This design was run with a modified .lib file in place of the original IHP SG13G2 PDK's. Gate delays, capacitances and power were changed (see the excerpt below), so these are not the results of the original IHP SG13G2. The PDK's .lef, .gds and wire RC files are unchanged.

File: src/rtl/mem_port_arbiter_if.sv
// Bundle of requester, memory-command and status signals around mem_port_arbiter.
// The arb modport is the arbiter's view; tb is the environment's view.
interface mem_port_arbiter_if #(
    parameter int unsigned ADDR_W = 32,
    parameter int unsigned DATA_W = 32
);
    logic              r0_req;
    logic              r0_mode;
    logic [ADDR_W-1:0] r0_addr;
    logic [DATA_W-1:0] r0_wdata;
    logic              r0_ack;
    logic [DATA_W-1:0] r0_rdata;
    logic              r0_err;

    logic              r1_req;
    logic              r1_mode;
    logic [ADDR_W-1:0] r1_addr;
    logic [DATA_W-1:0] r1_wdata;
    logic              r1_ack;
    logic [DATA_W-1:0] r1_rdata;
    logic              r1_err;

    logic              mem_valid;
    logic              mem_mode;
    logic [ADDR_W-1:0] mem_addr;
    logic [DATA_W-1:0] mem_wdata;
    logic              mem_ready;
    logic [DATA_W-1:0] mem_rdata;

    logic              busy;
    logic              owner;

    modport arb (
        input  r0_req, r0_mode, r0_addr, r0_wdata,
        input  r1_req, r1_mode, r1_addr, r1_wdata,
        input  mem_ready, mem_rdata,
        output r0_ack, r0_rdata, r0_err,
        output r1_ack, r1_rdata, r1_err,
        output mem_valid, mem_mode, mem_addr, mem_wdata,
        output busy, owner
    );

    modport tb (
        output r0_req, r0_mode, r0_addr, r0_wdata,
        output r1_req, r1_mode, r1_addr, r1_wdata,
        output mem_ready, mem_rdata,
        input  r0_ack, r0_rdata, r0_err,
        input  r1_ack, r1_rdata, r1_err,
        input  mem_valid, mem_mode, mem_addr, mem_wdata,
        input  busy, owner
    );
endinterface

File: src/rtl/mem_port_arbiter.sv
// Two-port round-robin arbiter serialising read/write requests onto one
// valid/ready memory command interface, with a per-command timeout.
module mem_port_arbiter #(
    parameter int unsigned ADDR_W  = 32,
    parameter int unsigned DATA_W  = 32,
    parameter int unsigned TIMEOUT = 255
) (
    input  logic                 clk,
    input  logic                 rst_n,
    mem_port_arbiter_if.arb      bus
);
    localparam int unsigned CNT_W = $clog2(TIMEOUT + 1);
    localparam logic [CNT_W-1:0] CNT_LAST = CNT_W'(TIMEOUT - 1);

    typedef enum logic [1:0] {
        S_IDLE,
        S_ISSUE,
        S_RESP
    } state_e;

    state_e            state_q, state_d;
    logic              owner_q, owner_d;
    logic              last_q, last_d;
    logic [CNT_W-1:0]  cnt_q, cnt_d;
    logic              mode_q, mode_d;
    logic [ADDR_W-1:0] addr_q, addr_d;
    logic [DATA_W-1:0] wdata_q, wdata_d;
    logic [DATA_W-1:0] rdata_q, rdata_d;
    logic              err_q, err_d;
    logic              grant;
    logic              ack0, ack1;

    always_ff @(posedge clk or negedge rst_n) begin
        if (!rst_n) begin
            state_q <= S_IDLE;
            owner_q <= 1'b0;
            last_q  <= 1'b1;
            cnt_q   <= '0;
            mode_q  <= 1'b0;
            addr_q  <= '0;
            wdata_q <= '0;
            rdata_q <= '0;
            err_q   <= 1'b0;
        end else begin
            state_q <= state_d;
            owner_q <= owner_d;
            last_q  <= last_d;
            cnt_q   <= cnt_d;
            mode_q  <= mode_d;
            addr_q  <= addr_d;
            wdata_q <= wdata_d;
            rdata_q <= rdata_d;
            err_q   <= err_d;
        end
    end

    always_comb begin
        state_d = state_q;
        owner_d = owner_q;
        last_d  = last_q;
        cnt_d   = cnt_q;
        mode_d  = mode_q;
        addr_d  = addr_q;
        wdata_d = wdata_q;
        rdata_d = rdata_q;
        err_d   = err_q;
        grant   = 1'b0;
        case (state_q)
            S_IDLE: begin
                rdata_d = '0;
                err_d   = 1'b0;
                if (bus.r0_req || bus.r1_req) begin
                    // On a tie the port that did not win last time goes next.
                    grant   = (bus.r0_req && bus.r1_req) ? ~last_q : bus.r1_req;
                    owner_d = grant;
                    last_d  = grant;
                    cnt_d   = '0;
                    mode_d  = grant ? bus.r1_mode  : bus.r0_mode;
                    addr_d  = grant ? bus.r1_addr  : bus.r0_addr;
                    wdata_d = grant ? bus.r1_wdata : bus.r0_wdata;
                    state_d = S_ISSUE;
                end
            end
            S_ISSUE: begin
                // A ready arriving in the expiry cycle still counts as success.
                if (bus.mem_ready) begin
                    rdata_d = mode_q ? '0 : bus.mem_rdata;
                    err_d   = 1'b0;
                    state_d = S_RESP;
                end else if (cnt_q == CNT_LAST) begin
                    rdata_d = '0;
                    err_d   = 1'b1;
                    state_d = S_RESP;
                end else begin
                    cnt_d = cnt_q + CNT_W'(1);
                end
            end
            S_RESP: begin
                state_d = S_IDLE;
            end
            default: begin
                state_d = S_IDLE;
            end
        endcase
    end

    assign ack0 = (state_q == S_RESP) && !owner_q;
    assign ack1 = (state_q == S_RESP) &&  owner_q;

    assign bus.r0_ack    = ack0;
    assign bus.r1_ack    = ack1;
    assign bus.r0_rdata  = ack0 ? rdata_q : '0;
    assign bus.r1_rdata  = ack1 ? rdata_q : '0;
    assign bus.r0_err    = ack0 && err_q;
    assign bus.r1_err    = ack1 && err_q;

    assign bus.mem_valid = (state_q == S_ISSUE);
    assign bus.mem_mode  = mode_q;
    assign bus.mem_addr  = addr_q;
    assign bus.mem_wdata = wdata_q;
    assign bus.busy      = (state_q != S_IDLE);
    assign bus.owner     = owner_q;
endmodule

File: src/flat_wrapper.sv
// flat-port wrapper written by rule: the top's interface ports become plain ports
module mem_port_arbiter_flat 
#(
    parameter int unsigned ADDR_W  = 32,
    parameter int unsigned DATA_W  = 32,
    parameter int unsigned TIMEOUT = 255
)
  (clk, rst_n, bus_r0_req, bus_r0_mode, bus_r0_addr, bus_r0_wdata, bus_r1_req, bus_r1_mode, bus_r1_addr, bus_r1_wdata, bus_mem_ready, bus_mem_rdata, bus_r0_ack, bus_r0_rdata, bus_r0_err, bus_r1_ack, bus_r1_rdata, bus_r1_err, bus_mem_valid, bus_mem_mode, bus_mem_addr, bus_mem_wdata, bus_busy, bus_owner);
  mem_port_arbiter_if #(.ADDR_W(ADDR_W), .DATA_W(DATA_W)) bus_i ();
  input  logic clk;
  input  logic rst_n;
  input wire logic [$bits(bus_i.r0_req)-1:0] bus_r0_req;
  input wire logic [$bits(bus_i.r0_mode)-1:0] bus_r0_mode;
  input wire logic [$bits(bus_i.r0_addr)-1:0] bus_r0_addr;
  input wire logic [$bits(bus_i.r0_wdata)-1:0] bus_r0_wdata;
  input wire logic [$bits(bus_i.r1_req)-1:0] bus_r1_req;
  input wire logic [$bits(bus_i.r1_mode)-1:0] bus_r1_mode;
  input wire logic [$bits(bus_i.r1_addr)-1:0] bus_r1_addr;
  input wire logic [$bits(bus_i.r1_wdata)-1:0] bus_r1_wdata;
  input wire logic [$bits(bus_i.mem_ready)-1:0] bus_mem_ready;
  input wire logic [$bits(bus_i.mem_rdata)-1:0] bus_mem_rdata;
  output wire logic [$bits(bus_i.r0_ack)-1:0] bus_r0_ack;
  output wire logic [$bits(bus_i.r0_rdata)-1:0] bus_r0_rdata;
  output wire logic [$bits(bus_i.r0_err)-1:0] bus_r0_err;
  output wire logic [$bits(bus_i.r1_ack)-1:0] bus_r1_ack;
  output wire logic [$bits(bus_i.r1_rdata)-1:0] bus_r1_rdata;
  output wire logic [$bits(bus_i.r1_err)-1:0] bus_r1_err;
  output wire logic [$bits(bus_i.mem_valid)-1:0] bus_mem_valid;
  output wire logic [$bits(bus_i.mem_mode)-1:0] bus_mem_mode;
  output wire logic [$bits(bus_i.mem_addr)-1:0] bus_mem_addr;
  output wire logic [$bits(bus_i.mem_wdata)-1:0] bus_mem_wdata;
  output wire logic [$bits(bus_i.busy)-1:0] bus_busy;
  output wire logic [$bits(bus_i.owner)-1:0] bus_owner;
  assign bus_i.r0_req = bus_r0_req;
  assign bus_i.r0_mode = bus_r0_mode;
  assign bus_i.r0_addr = bus_r0_addr;
  assign bus_i.r0_wdata = bus_r0_wdata;
  assign bus_i.r1_req = bus_r1_req;
  assign bus_i.r1_mode = bus_r1_mode;
  assign bus_i.r1_addr = bus_r1_addr;
  assign bus_i.r1_wdata = bus_r1_wdata;
  assign bus_i.mem_ready = bus_mem_ready;
  assign bus_i.mem_rdata = bus_mem_rdata;
  assign bus_r0_ack = bus_i.r0_ack;
  assign bus_r0_rdata = bus_i.r0_rdata;
  assign bus_r0_err = bus_i.r0_err;
  assign bus_r1_ack = bus_i.r1_ack;
  assign bus_r1_rdata = bus_i.r1_rdata;
  assign bus_r1_err = bus_i.r1_err;
  assign bus_mem_valid = bus_i.mem_valid;
  assign bus_mem_mode = bus_i.mem_mode;
  assign bus_mem_addr = bus_i.mem_addr;
  assign bus_mem_wdata = bus_i.mem_wdata;
  assign bus_busy = bus_i.busy;
  assign bus_owner = bus_i.owner;
  mem_port_arbiter #(.ADDR_W(ADDR_W), .DATA_W(DATA_W), .TIMEOUT(TIMEOUT)) u_core (.clk(clk), .rst_n(rst_n), .bus(bus_i));
endmodule
File: config.mk
export PLATFORM = ihp-sg13g2
export DESIGN_NAME = mem_port_arbiter_flat
export DESIGN_NICKNAME = d
export VERILOG_FILES = /design/src/rtl/mem_port_arbiter_if.sv /design/src/rtl/mem_port_arbiter.sv /design/src/flat_wrapper.sv
export SDC_FILE = /design/constraint.sdc
export NUM_CORES = 1
export LEC_CHECK = 0
export BUFFER_PORTS_ARGS = -buffer_cell sg13g2_buf_2
export CAP_MARGIN = 10
export CELL_PAD_IN_SITES_DETAIL_PLACEMENT = 1
export CELL_PAD_IN_SITES_GLOBAL_PLACEMENT = 1
export CORE_MARGIN = 20
export CORE_UTILIZATION = 32
export DETAILED_ROUTE_END_ITERATION = 16
export GPL_TIMING_DRIVEN = 1
export HOLD_SLACK_MARGIN = 0.05
export LIB_FILES = /design/modified/sg13g2_stdcell_typ_1p20V_25C.lib
export PLACE_DENSITY = 0.7
export SYNTH_ARGS = -nofsm -noshare
export SYNTH_HDL_FRONTEND = slang
export SYNTH_SLANG_ARGS = --single-unit
File: constraint.sdc
create_clock -name clk -period 0.9 [get_ports clk]
set_input_delay 0.18 -clock clk [delete_from_list [all_inputs] [get_ports clk]]
set_output_delay 0.18 -clock clk [all_outputs]
set_load 0.03 [all_outputs]
File: ihp-sg13g2_excerpts/config.mk
# Some lines of ihp-sg13g2/config.mk
# The design's config.mk overrides what is set with ?=.
export DONT_USE_CELLS += \
sg13g2_lgcp_1 \
sg13g2_sighold \
sg13g2_slgcp_1 \
sg13g2_dfrbp_2
export CORE_MARGIN ?= 17.5
export PLACE_DENSITY ?= 0.65
export MIN_ROUTING_LAYER    ?= Metal2
export MAX_ROUTING_LAYER    ?= Metal5
File: ihp-sg13g2_excerpts/tech.lef
# Some lines of ihp-sg13g2/lef/sg13g2_tech.lef
LAYER Metal2
  TYPE ROUTING ;
  DIRECTION VERTICAL ;
  PITCH 0.48 ;
  WIDTH 0.20 ;
END Metal2
LAYER Metal3
  TYPE ROUTING ;
  DIRECTION HORIZONTAL ;
  PITCH 0.42 ;
  WIDTH 0.20 ;
END Metal3
LAYER Metal4
  TYPE ROUTING ;
  DIRECTION VERTICAL ;
  PITCH 0.48 ;
  WIDTH 0.20 ;
END Metal4
LAYER Metal5
  TYPE ROUTING ;
  DIRECTION HORIZONTAL ;
  PITCH 0.42 ;
  WIDTH 0.20 ;
END Metal5
# Some lines of ihp-sg13g2/lef/sg13g2_stdcell.lef
SITE CoreSite
  CLASS CORE ;
  SIZE 0.48 BY 3.78 ;
END CoreSite
File: ihp-sg13g2_excerpts/setRC.tcl
# Some lines of ihp-sg13g2/setRC.tcl
# kohm/um and pF/um, for estimates until the routed wires are extracted.
set_layer_rc -layer Metal2 -resistance 2.53519E-03 -capacitance 1.69121E-04
set_layer_rc -layer Metal3 -resistance 1.54329E-03 -capacitance 1.82832E-04
set_layer_rc -layer Metal4 -resistance 6.31424E-04 -capacitance 1.66454E-04
set_layer_rc -layer Metal5 -resistance 6.84051E-04 -capacitance 8.57431E-05
set_wire_rc -signal -resistance 2.07259E-03 -capacitance 1.73072E-04
set_wire_rc -clock -resistance 2.48603E-03 -capacitance 1.44812E-04
File: ihp-sg13g2_excerpts/modified/cells.lib
/* modified .lib (not the original values) */
/* An excerpt, not the whole library; the values are the modified ones that the flow read. It holds,
   for a selection of cell families, the type with the most instances after synthesis. Some cells of
   the worst setup path after layout are included. Delay tables are given for some arcs of that
   path, cut to the rows and columns near its slews and loads. The other tables are samples, cut to
   their first index points. Other cells, attributes and tables are omitted. */
/* /design/modified/sg13g2_stdcell_typ_1p20V_25C.lib (modified) */
library (sg13g2_stdcell_typ_1p20V_25C) {
  delay_model : table_lookup;
  capacitive_load_unit (1,pf);
  leakage_power_unit : "1pW";
  time_unit : "1ns";
  voltage_unit : "1V";
  input_threshold_pct_fall : 50;
  input_threshold_pct_rise : 50;
  nom_voltage : 1.2;
  output_threshold_pct_fall : 50;
  output_threshold_pct_rise : 50;
  slew_lower_threshold_pct_fall : 20;
  slew_lower_threshold_pct_rise : 20;
  slew_upper_threshold_pct_fall : 80;
  slew_upper_threshold_pct_rise : 80;
  power_lut_template (POWER_7x7ds1) {
    variable_1 : input_transition_time;
    variable_2 : total_output_net_capacitance;
  }
  lu_table_template (TIMING_DELAY_7x7ds1) {
    variable_1 : input_net_transition;
    variable_2 : total_output_net_capacitance;
  }
  power_lut_template (passive_POWER_7x1ds1) {
    variable_1 : input_transition_time;
  }
  cell (sg13g2_a22oi_1) {
    area : 10.8486;
    cell_leakage_power : 186.079;
    pin (Y) {
      direction : "output";
      function : "!((A1*A2)+(B1*B2))";
      max_capacitance : 0.3;
      timing () {
        related_pin : "A1";
        timing_sense : negative_unate;
        timing_type : combinational;
        cell_rise (TIMING_DELAY_7x7ds1) {
          index_1 ("0.0186, 0.0966, 0.174");
          index_2 ("0.001, 0.0234, 0.039");
          values ( \
            "0.0405565, 0.139162, 0.206806", \
            "0.061521, 0.164142, 0.232065", \
            "0.0739879, 0.184934, 0.253465" \
          );
        }
      }
      internal_power () {
        related_pin : "B2";
        rise_power (POWER_7x7ds1) {
          index_1 ("0.0186, 0.0966");
          index_2 ("0.001, 0.0234");
          values ( \
            "0.00354938, 0.00388454", \
            "0.00318616, 0.00357439" \
          );
        }
      }
    }
    pin (A1) {
      direction : "input";
      capacitance : 0.00220356;
    }
    pin (A2) {
      direction : "input";
      capacitance : 0.00219794;
    }
    pin (B1) {
      direction : "input";
      capacitance : 0.00215689;
    }
    pin (B2) {
      direction : "input";
      capacitance : 0.00214093;
    }
  }
  cell (sg13g2_and2_1) {
    area : 9.072;
    cell_leakage_power : 188.526;
    pin (X) {
      direction : "output";
      function : "(A*B)";
      max_capacitance : 0.3;
    }
    pin (A) {
      direction : "input";
      capacitance : 0.00244086;
    }
    pin (B) {
      direction : "input";
      capacitance : 0.00243468;
    }
  }
  cell (sg13g2_and2_2) {
    area : 10.8864;
    pin (X) {
      direction : "output";
      function : "(A*B)";
      max_capacitance : 0.6;
      timing () {
        related_pin : "B";
        timing_sense : positive_unate;
        timing_type : combinational;
        cell_rise (TIMING_DELAY_7x7ds1) {
          index_1 ("0.0186, 0.0966");
          index_2 ("0.001, 0.0468");
          values ( \
            "0.0630586, 0.119879", \
            "0.0875898, 0.144925" \
          );
        }
      }
    }
    pin (A) {
      direction : "input";
      capacitance : 0.00243709;
    }
    pin (B) {
      direction : "input";
      capacitance : 0.00245109;
    }
  }
  cell (sg13g2_buf_2) {
    area : 9.072;
    cell_leakage_power : 203.33;
    pin (X) {
      direction : "output";
      function : "A";
      max_capacitance : 0.6;
    }
    pin (A) {
      direction : "input";
      capacitance : 0.00209541;
    }
  }
  cell (sg13g2_buf_8) {
    area : 23.5872;
    pin (X) {
      direction : "output";
      function : "A";
      max_capacitance : 2.4;
      timing () {
        related_pin : "A";
        timing_sense : positive_unate;
        timing_type : combinational;
        cell_rise (TIMING_DELAY_7x7ds1) {
          index_1 ("0.0186, 0.0966, 0.174");
          index_2 ("0.001, 0.1872");
          values ( \
            "0.0519595, 0.119701", \
            "0.087121, 0.155956", \
            "0.109997, 0.180658" \
          );
        }
      }
    }
    pin (A) {
      direction : "input";
      capacitance : 0.00685262;
    }
  }
  cell (sg13g2_dfrbpq_1) {
    area : 48.9888;
    cell_leakage_power : 413.518;
    pin (Q) {
      direction : "output";
      function : "IQ";
      max_capacitance : 0.3;
    }
    pin (CLK) {
      direction : "input";
      capacitance : 0.00246502;
      internal_power () {
        rise_power (passive_POWER_7x1ds1) {
          index_1 ("0.0186, 0.0966");
          values ( \
            "0.0169016, 0.0163106" \
          );
        }
      }
    }
    pin (D) {
      direction : "input";
      capacitance : 0.00126346;
    }
    pin (RESET_B) {
      direction : "input";
      capacitance : 0.00452713;
    }
    ff (IQ,IQN) {
      clear : "RESET_B'";
      clocked_on : "CLK";
      next_state : "D";
    }
  }
  cell (sg13g2_dfrbpq_2) {
    area : 50.8032;
    pin (Q) {
      direction : "output";
      function : "IQ";
      max_capacitance : 0.6;
      timing () {
        related_pin : "CLK";
        timing_sense : non_unate;
        timing_type : rising_edge;
        cell_rise (TIMING_DELAY_7x7ds1) {
          index_1 ("0.0186, 0.0966");
          index_2 ("0.001, 0.0468");
          values ( \
            "0.120585, 0.172256", \
            "0.14762, 0.199285" \
          );
        }
      }
    }
    pin (CLK) {
      direction : "input";
      capacitance : 0.00247336;
    }
    pin (D) {
      direction : "input";
      capacitance : 0.00126672;
    }
    pin (RESET_B) {
      direction : "input";
      capacitance : 0.00456634;
    }
    ff (IQ,IQN) {
      clear : "RESET_B'";
      clocked_on : "CLK";
      next_state : "D";
    }
  }
  cell (sg13g2_inv_1) {
    area : 5.4432;
    cell_leakage_power : 84.4243;
    pin (Y) {
      direction : "output";
      function : "!(A)";
      max_capacitance : 0.3;
    }
    pin (A) {
      direction : "input";
      capacitance : 0.00212191;
    }
  }
  cell (sg13g2_inv_4) {
    area : 10.8864;
    pin (Y) {
      direction : "output";
      function : "!(A)";
      max_capacitance : 1.2;
      timing () {
        related_pin : "A";
        timing_sense : negative_unate;
        timing_type : combinational;
        cell_fall (TIMING_DELAY_7x7ds1) {
          index_1 ("0.0186, 0.0966");
          index_2 ("0.001, 0.0936");
          values ( \
            "0.00943347, 0.0418263", \
            "0.0185486, 0.0682527" \
          );
        }
      }
    }
    pin (A) {
      direction : "input";
      capacitance : 0.00830361;
    }
  }
  cell (sg13g2_nand2_1) {
    area : 7.2576;
    cell_leakage_power : 69.8712;
    pin (Y) {
      direction : "output";
      function : "!(A*B)";
      max_capacitance : 0.3;
      timing () {
        related_pin : "A";
        timing_sense : negative_unate;
        timing_type : combinational;
        cell_rise (TIMING_DELAY_7x7ds1) {
          index_1 ("0.0186, 0.0966, 0.174");
          index_2 ("0.001, 0.0234");
          values ( \
            "0.0154482, 0.059065", \
            "0.0297198, 0.0880688", \
            "0.0368419, 0.111049" \
          );
        }
      }
      internal_power () {
        related_pin : "B";
        rise_power (POWER_7x7ds1) {
          index_1 ("0.0186, 0.0966");
          index_2 ("0.001, 0.0234");
          values ( \
            "0.00297313, 0.00319801", \
            "0.00274062, 0.00299052" \
          );
        }
      }
    }
    pin (A) {
      direction : "input";
      capacitance : 0.00202015;
    }
    pin (B) {
      direction : "input";
      capacitance : 0.00208468;
    }
  }
  cell (sg13g2_nor3_2) {
    area : 16.3296;
    cell_leakage_power : 176.424;
    pin (Y) {
      direction : "output";
      function : "!(A+B+C)";
      max_capacitance : 0.6;
      timing () {
        related_pin : "C";
        timing_sense : negative_unate;
        timing_type : combinational;
        cell_rise (TIMING_DELAY_7x7ds1) {
          index_1 ("0.0186, 0.0966");
          index_2 ("0.001, 0.0468, 0.078");
          values ( \
            "0.0398162, 0.218032, 0.336053", \
            "0.0597936, 0.243242, 0.361879" \
          );
        }
      }
    }
    pin (A) {
      direction : "input";
      capacitance : 0.00524132;
    }
    pin (B) {
      direction : "input";
      capacitance : 0.00523414;
    }
    pin (C) {
      direction : "input";
      capacitance : 0.00507038;
    }
  }
  cell (sg13g2_o21ai_1) {
    area : 9.072;
    cell_leakage_power : 91.1808;
    pin (Y) {
      direction : "output";
      function : "!((A1+A2)*B1)";
      max_capacitance : 0.3;
      timing () {
        related_pin : "A1";
        timing_sense : negative_unate;
        timing_type : combinational;
        cell_rise (TIMING_DELAY_7x7ds1) {
          index_1 ("0.0186, 0.0966, 0.174");
          index_2 ("0.001, 0.0234");
          values ( \
            "0.0601573, 0.201264", \
            "0.0858135, 0.230429", \
            "0.102496, 0.255389" \
          );
        }
      }
    }
    pin (A1) {
      direction : "input";
      capacitance : 0.00273096;
    }
    pin (A2) {
      direction : "input";
      capacitance : 0.00270589;
    }
    pin (B1) {
      direction : "input";
      capacitance : 0.0025998;
    }
  }
  cell (sg13g2_or2_1) {
    area : 9.072;
    cell_leakage_power : 136.725;
    pin (X) {
      direction : "output";
      function : "(A+B)";
      max_capacitance : 0.3;
      timing () {
        related_pin : "A";
        timing_sense : positive_unate;
        timing_type : combinational;
        cell_rise (TIMING_DELAY_7x7ds1) {
          index_1 ("0.0186, 0.0966, 0.174");
          index_2 ("0.001, 0.0234");
          values ( \
            "0.0349474, 0.0758514", \
            "0.0579888, 0.0992174", \
            "0.0728481, 0.114616" \
          );
        }
      }
    }
    pin (A) {
      direction : "input";
      capacitance : 0.00234531;
    }
    pin (B) {
      direction : "input";
      capacitance : 0.00218226;
    }
  }
  cell (sg13g2_xor2_1) {
    area : 14.5152;
    cell_leakage_power : 184.817;
    pin (X) {
      direction : "output";
      function : "(A^B)";
      max_capacitance : 0.3;
      timing () {
        related_pin : "A";
        timing_sense : non_unate;
        timing_type : combinational;
        cell_rise (TIMING_DELAY_7x7ds1) {
          index_1 ("0.0186, 0.0966, 0.174");
          index_2 ("0.001, 0.0234");
          values ( \
            "0.0557899, 0.181134", \
            "0.0829726, 0.212579", \
            "0.0996075, 0.239048" \
          );
        }
      }
    }
    pin (A) {
      direction : "input";
      capacitance : 0.00482603;
    }
    pin (B) {
      direction : "input";
      capacitance : 0.00431391;
    }
  }
}
Results with the modified .lib:
### Word level (Yosys, flattened, before mapping)

Cells that the tools add are included.

* add/sub/neg operators: 1
* multiplexer cells: 21
* bitwise gates (word level): 1
* eq/ne operators: 7
* reduce and logical (&&, ||, !) cells: 14

Operators by type and width (count)
* 32-bit 2-to-1 mux: 7
* 32-bit case mux with 2 select lines: 1
* 8-bit 2-to-1 mux: 3
* 8-bit case mux with 2 select lines: 1
* 8-bit by 1-bit adder with 8-bit output (second input constant): 1
* 8-bit equality test (second input constant): 1
* 2-bit 2-to-1 mux: 3
* 2-bit AND reduction: 3
* 1-bit logical AND: 5
* 1-bit 2-to-1 mux: 4
* 2-bit != test (second input constant): 2
* 2-bit case mux with 2 select lines: 1
* 4-bit AND reduction: 1
* 2-bit nonzero test: 2
* 3-bit by 2-bit != test with 1-bit output (second input constant): 1
* 2-bit by 1-bit equality test with 1-bit output (second input constant): 1
* 2-bit equality test (second input constant): 1
* 2-bit zero test: 1
* 2-bit by 1-bit != test with 1-bit output (second input constant): 1
* 1-bit case mux with 2 select lines: 1
* 1-bit zero test: 1
* 1-bit logical OR: 1
* 1-bit NOT: 1

* bits in registers: 110
* input port bits: 167

### Longest topological paths before layout

* depth after elaboration: 4
* gate-level depth with buffers: 8
* mapped depth without buffers: 6

### Least setup slack after synthesis

No wires, ideal clock.

* kind: register to output
* start: register u_core.state_q[1]
* end: output bus_r0_rdata[22]
* slack: 73 ps
* cell stages (with the launch flop): 6
* buffers on the path: 2
* data arrival time: 647 ps
* path through: dfrbpq_1 buf_8 inv_1 nor3_2 buf_2 and2_1

* cells in the longest elaborated chain, start to end: 3

RTL lines
* start, declared: line mem_port_arbiter.sv:21 `state_e state_q, state_d;`
* start signal, assigned: line mem_port_arbiter.sv:45 `state_q <= state_d;`
* 2-bit equality test: line mem_port_arbiter.sv:107 `assign ack0 = (state_q == S_RESP) && !owner_q;`
* 1-bit logical AND: line mem_port_arbiter.sv:107
* named net bus_r0_ack: line flat_wrapper.sv:22 `output wire logic [$bits(bus_i.r0_ack)-1:0] bus_r0_ack;`
* 32-bit 2-to-1 mux: line mem_port_arbiter.sv:112 `assign bus.r0_rdata = ack0 ? rdata_q : '0;`
* end, declared: line flat_wrapper.sv:23 `output wire logic [$bits(bus_i.r0_rdata)-1:0] bus_r0_rdata;`

The timed path passes the listed nets, and every way through them passes these cells.

### Worst setup path after layout

* start: register u_core.state_q[1]
* end: output bus_r0_rdata[18]

* cells in the longest elaborated chain, start to end: 3

RTL lines (line)
* 2-bit equality test: mem_port_arbiter.sv:107
* 1-bit logical AND: mem_port_arbiter.sv:107
* 32-bit 2-to-1 mux: mem_port_arbiter.sv:112

No other way between the ends.

### Use of the excerpt's cells after synthesis

Cells by type
* nand2_1: count 136, area 987.0 sq um
* dfrbpq_1: count 110, area 5388.8 sq um
* a22oi_1: count 97, area 1052.3 sq um
* and2_1: count 71, area 644.1 sq um
* inv_1: count 39, area 212.3 sq um
* o21ai_1: count 35, area 317.5 sq um
* buf_2: count 20, area 181.4 sq um
* buf_8: count 14, area 330.2 sq um
* nor3_2: count 4, area 65.3 sq um
* xor2_1: count 4, area 58.1 sq um
* or2_1: count 3, area 27.2 sq um
* other types (14): count 41, area 522.5 sq um
* total: count 574, area 9786.8 sq um

### Worst setup path after layout, arc by arc

With extracted wires. A load is pins plus wire; the timer also models wire resistance, so a delay can differ from the table's value at that load.

* kind: register to output
* launch clock arrival: 0.2460 ns

Arc by arc
* dfrbpq_2: arc CLK to Q, edge in and out rise to rise, wire delay to the input 0.0000 ns, input slew 0.0259 ns, fanout 4, output load 0.0214 pF, arc delay 0.1460 ns
* inv_4: arc A to Y, edge in and out rise to fall, wire delay to the input 0.0003 ns, input slew 0.0400 ns, fanout 3, output load 0.0147 pF, arc delay 0.0174 ns
* nor3_2: arc C to Y, edge in and out fall to rise, wire delay to the input 0.0001 ns, input slew 0.0118 ns, fanout 2, output load 0.0175 pF, arc delay 0.1021 ns
* buf_8: arc A to X, edge in and out rise to rise, wire delay to the input 0.0003 ns, input slew 0.1199 ns, fanout 3, output load 0.0496 pF, arc delay 0.1114 ns
* buf_16: arc A to X, edge in and out rise to rise, wire delay to the input 0.0017 ns, input slew 0.0378 ns, fanout 8, output load 0.0403 pF, arc delay 0.0678 ns
* and2_2: arc B to X, edge in and out rise to rise, wire delay to the input 0.0008 ns, input slew 0.0227 ns, fanout 1, output load 0.0173 pF, arc delay 0.0844 ns
* buf_8: arc A to X, edge in and out rise to rise, wire delay to the input 0.0004 ns, input slew 0.0380 ns, fanout 1, output load 0.0424 pF, arc delay 0.0754 ns

* data arrival time: 0.8551 ns
* data required time: 0.7200 ns
* slack: -0.1351 ns

Results with the modified .lib:
==> qor.yml <==
hp-class: "primary input to flop"
antenna_found_initial: 0
grt_first_pass_wirelength_mm: 45.8
cp_cell_sequence: "inv_4 > nor3_2 > buf_8 > buf_16 > and2_2 > buf_8"
crit_type: "flop to output port"
drt_wl_total_mm: 32.6
violations: "fanout limit, setup timing"
yosysTopAreaCell: "dfrbpq_1"
synth_mux_area_share_pct: 0
path_buf_inv: 4
synthCells: 574
die_width_um: 215
layout_commonest_cell: "buf_2"
power_density_nw_per_um2: 1620
dieArea_um2: 46200
synth_warnings: 1
grt_overflow: 0
drt-vias-per-instance: 5.64
slew_viol_final: 0
start_util_pct: 32.9
syn_to_final_growth_pct: 54.3
synth_xor_area_share_pct: 0.742
start_kind: "flop"
syn_area_um2: 9790
relSlewSlack_pct: 91.2
worst_setup_path_end_kind: "output port"
crit_start: "u_core.state_q[1]$_DFFE_PN0P_"
final_cells: 961
fmax_mhz: 966
cts-htree-levels: 4
synth_top_area_share_pct: 55.1
grt_usage_pct: 9.15
rsz0062_at_grt: "yes"
hold_violations: 0
finClkSkew_ns: 0.00434
layout_common_cells: "264 x buf_2, 135 x nand2_1, 107 x dfrbpq_1"
hold_path_depth: 3
synth_fp_nets: 741
dp.cells: 925
diodes: 0
yosys.area_share.simple_pct: 19.7
synth-compound-area-share_pct: 15.1
clk_latency_ns: 0.25
core_um2: 29700
ys_seq_area_share_pct: 55.1
drtPass1Iterations: 4
r2r_start: "u_core.state_q[0]$_DFFE_PN0P_"
vias: 5416
wl_per_cell_um: 34.0
synth_seq_cells: 110
hp-start: "bus_r0_wdata[6]"
cts_sinks: 110
setup_ws_ns: -0.135
cp.arrival_ns: 0.86
io_buffers: 302
max_stage_delay_ns: 0.15
ir_drop_uv: 14100
setup_viol: 68
hpwlAfterDp_mm: 25.7
nWellTaps: 0
grt_max_degree: 17
cap_violations: 0
pre_cts_ws_ns: -0.0556
regToRegSetupSlack_ns: 0.05
cts-root-buf: "buf_8"
avgSynthCellArea_um2: 17.1
worst-path-max-fanout: 8
clk_pin_slew_ns: 0.03
synth_comb_area_leader: "simple AND/OR/NAND/NOR gates"
first_iter_violations: 246
antenna_left: 0
period_share_pct: 115
n_fill_cell: 1972
slowest_stage: "dfrbpq_2"
final_layout_size_suffix_gt1_share_pct: 42.4
drc_errors: 0
gp_congestion: 0.632
path_common_cell: "buf_8"
die_y_um: 215
tightestPinTransition_ns: 0.220
grt_pass1_vias: 5995
required_ns: 0.72
synth.area.top_cells: "dfrbpq_1 55%, a22oi_1 11%, nand2_1 10%, and2_1 6.6%, buf_8 3.4%"
reg2reg_depth: 8
numCtsBuffers: 17
ios: 303
fin_crit_ns: 1.04
cts_tree: "built"
crit_family: "buffers and inverters"
whs_endpoint: "u_core.bus.mem_wdata[6]$_DFFE_PN0P_"
final_nets: 1128
status: "finished, violations left"
rows: 45
r2r-end: "u_core.bus.mem_addr[12]$_DFFE_PN0P_"
ys_types: 25
drv_fanout: 1
clockBufferDepth: 2
p_leak_nw: 1210
-- state kept, by name, summed over array words and instances (netlist names) --
name                  flops
u_core.last_q             1
u_core.rdata_q           32
u_core.bus.owner          1
u_core.bus.mem_wdata     32
u_core.err_q              1
u_core.state_q            2
u_core.bus.mem_addr      32
u_core.bus.mem_mode       1
u_core.cnt_q              8
-- how the worst max path moves through the flow --
stage	to	slack [ns]	depth (start not counted)
2_1_floorplan	bus_r0_rdata[22]	0.07	5
3_3_place_gp	bus_r1_rdata[18]	-0.04	5
3_5_place_dp	bus_r1_rdata[16]	-0.06	5
4_1_cts	bus_r1_rdata[16]	-0.14	6
5_1_grt	bus_r0_rdata[16]	-0.20	6
6_report	bus_r0_rdata[18]	-0.14	6
-- where the power goes --
part	switching [W]	internal (W)	total (W)
sequential	0.000655	0.0140	0.0147
clock	0.00125	0.00261	0.00386
combinational	0.00339	0.00256	0.00595
total	0.00529	0.0192	0.0245
-- worst min-delay path, cell delays in order --
cell	delay (ns)
buf_2	0.05
a22oi_1	0.03
nand2_1	0.02
-- layout make-up --
type	count	area, um^2	share of cell area (%)
clock buffers	19	778	5.15
inverters	39	221	1.47
multi-input cells	381	3550	23.5
flip-flops and latches	110	5390	35.7
repair buffers	412	5170	34.2
-- cells in the mapped netlist --
master    count
nand2b_1      2
nor3_2        4
buf_2        20
xor2_1        4
buf_8        14
a22oi_1      97
or2_1         3
inv_1        39
and3_1        2
nor4_2        1
o21ai_1      35
and2_1       71
buf_1         7
a21oi_1       4
dfrbpq_1    110
nand3_1       2
nand2_1     136
nor4_1        3
nor3_1        4
or4_2         1
buf_16        3
a21o_1        6
nor2_1        4
nand4_1       1
xnor2_1       1
-- what timing repair did --
item | 4_1_cts | 5_1_grt
pin swaps | 3 | 7
setup endpoints to repair | 70 | 170
hold buffers | 0 | 5
hold endpoints to repair | 0 | 4
setup buffers | 9 | 3
resized for setup | 181 | 55
-- cells by family (layout without fill, tap and decap cells) --
family / count (synthesis) / in the layout
xor gates and xnor gates: 5 / 5
AOI/OAI and AO/OA: 142 / 142
DFF: 110 / 110
and+or+nand+nor: 234 / 234
buffers and inverters: 83 / 470
-- stage by stage --
step / power [W] / setup TNS, ns / instance area [um^2] / hold WS, ns / utilization (%)
global route: 0.0254 / -11.71 / 15100 / 0.0505 / 50.8
floorplan: 0.0180 / 0 / 9790 / 0.184 / -
global placement: 0.0201 / -1.01 / 12600 / 0.179 / 42.3
CTS: 0.0244 / -7.78 / 14700 / 0.0509 / 49.5
finish: 0.0245 / -7.42 / 15100 / 0.0714 / 50.8
detailed placement: 0.0202 / -1.89 / 12600 / 0.182 / 42.3
-- layer usage --
metal | up-vias | global-route usage, % | wire length (um)
Metal4 | 0 | 0.0965 | 589
Metal2 | 2548 | 20.5 | 15600
Metal3 | 64 | 16.4 | 16500
Metal5 | - | 0 | 0
Metal1 | 2804 | - | -
No activity file was read; power rests on OpenSTA's default activity.
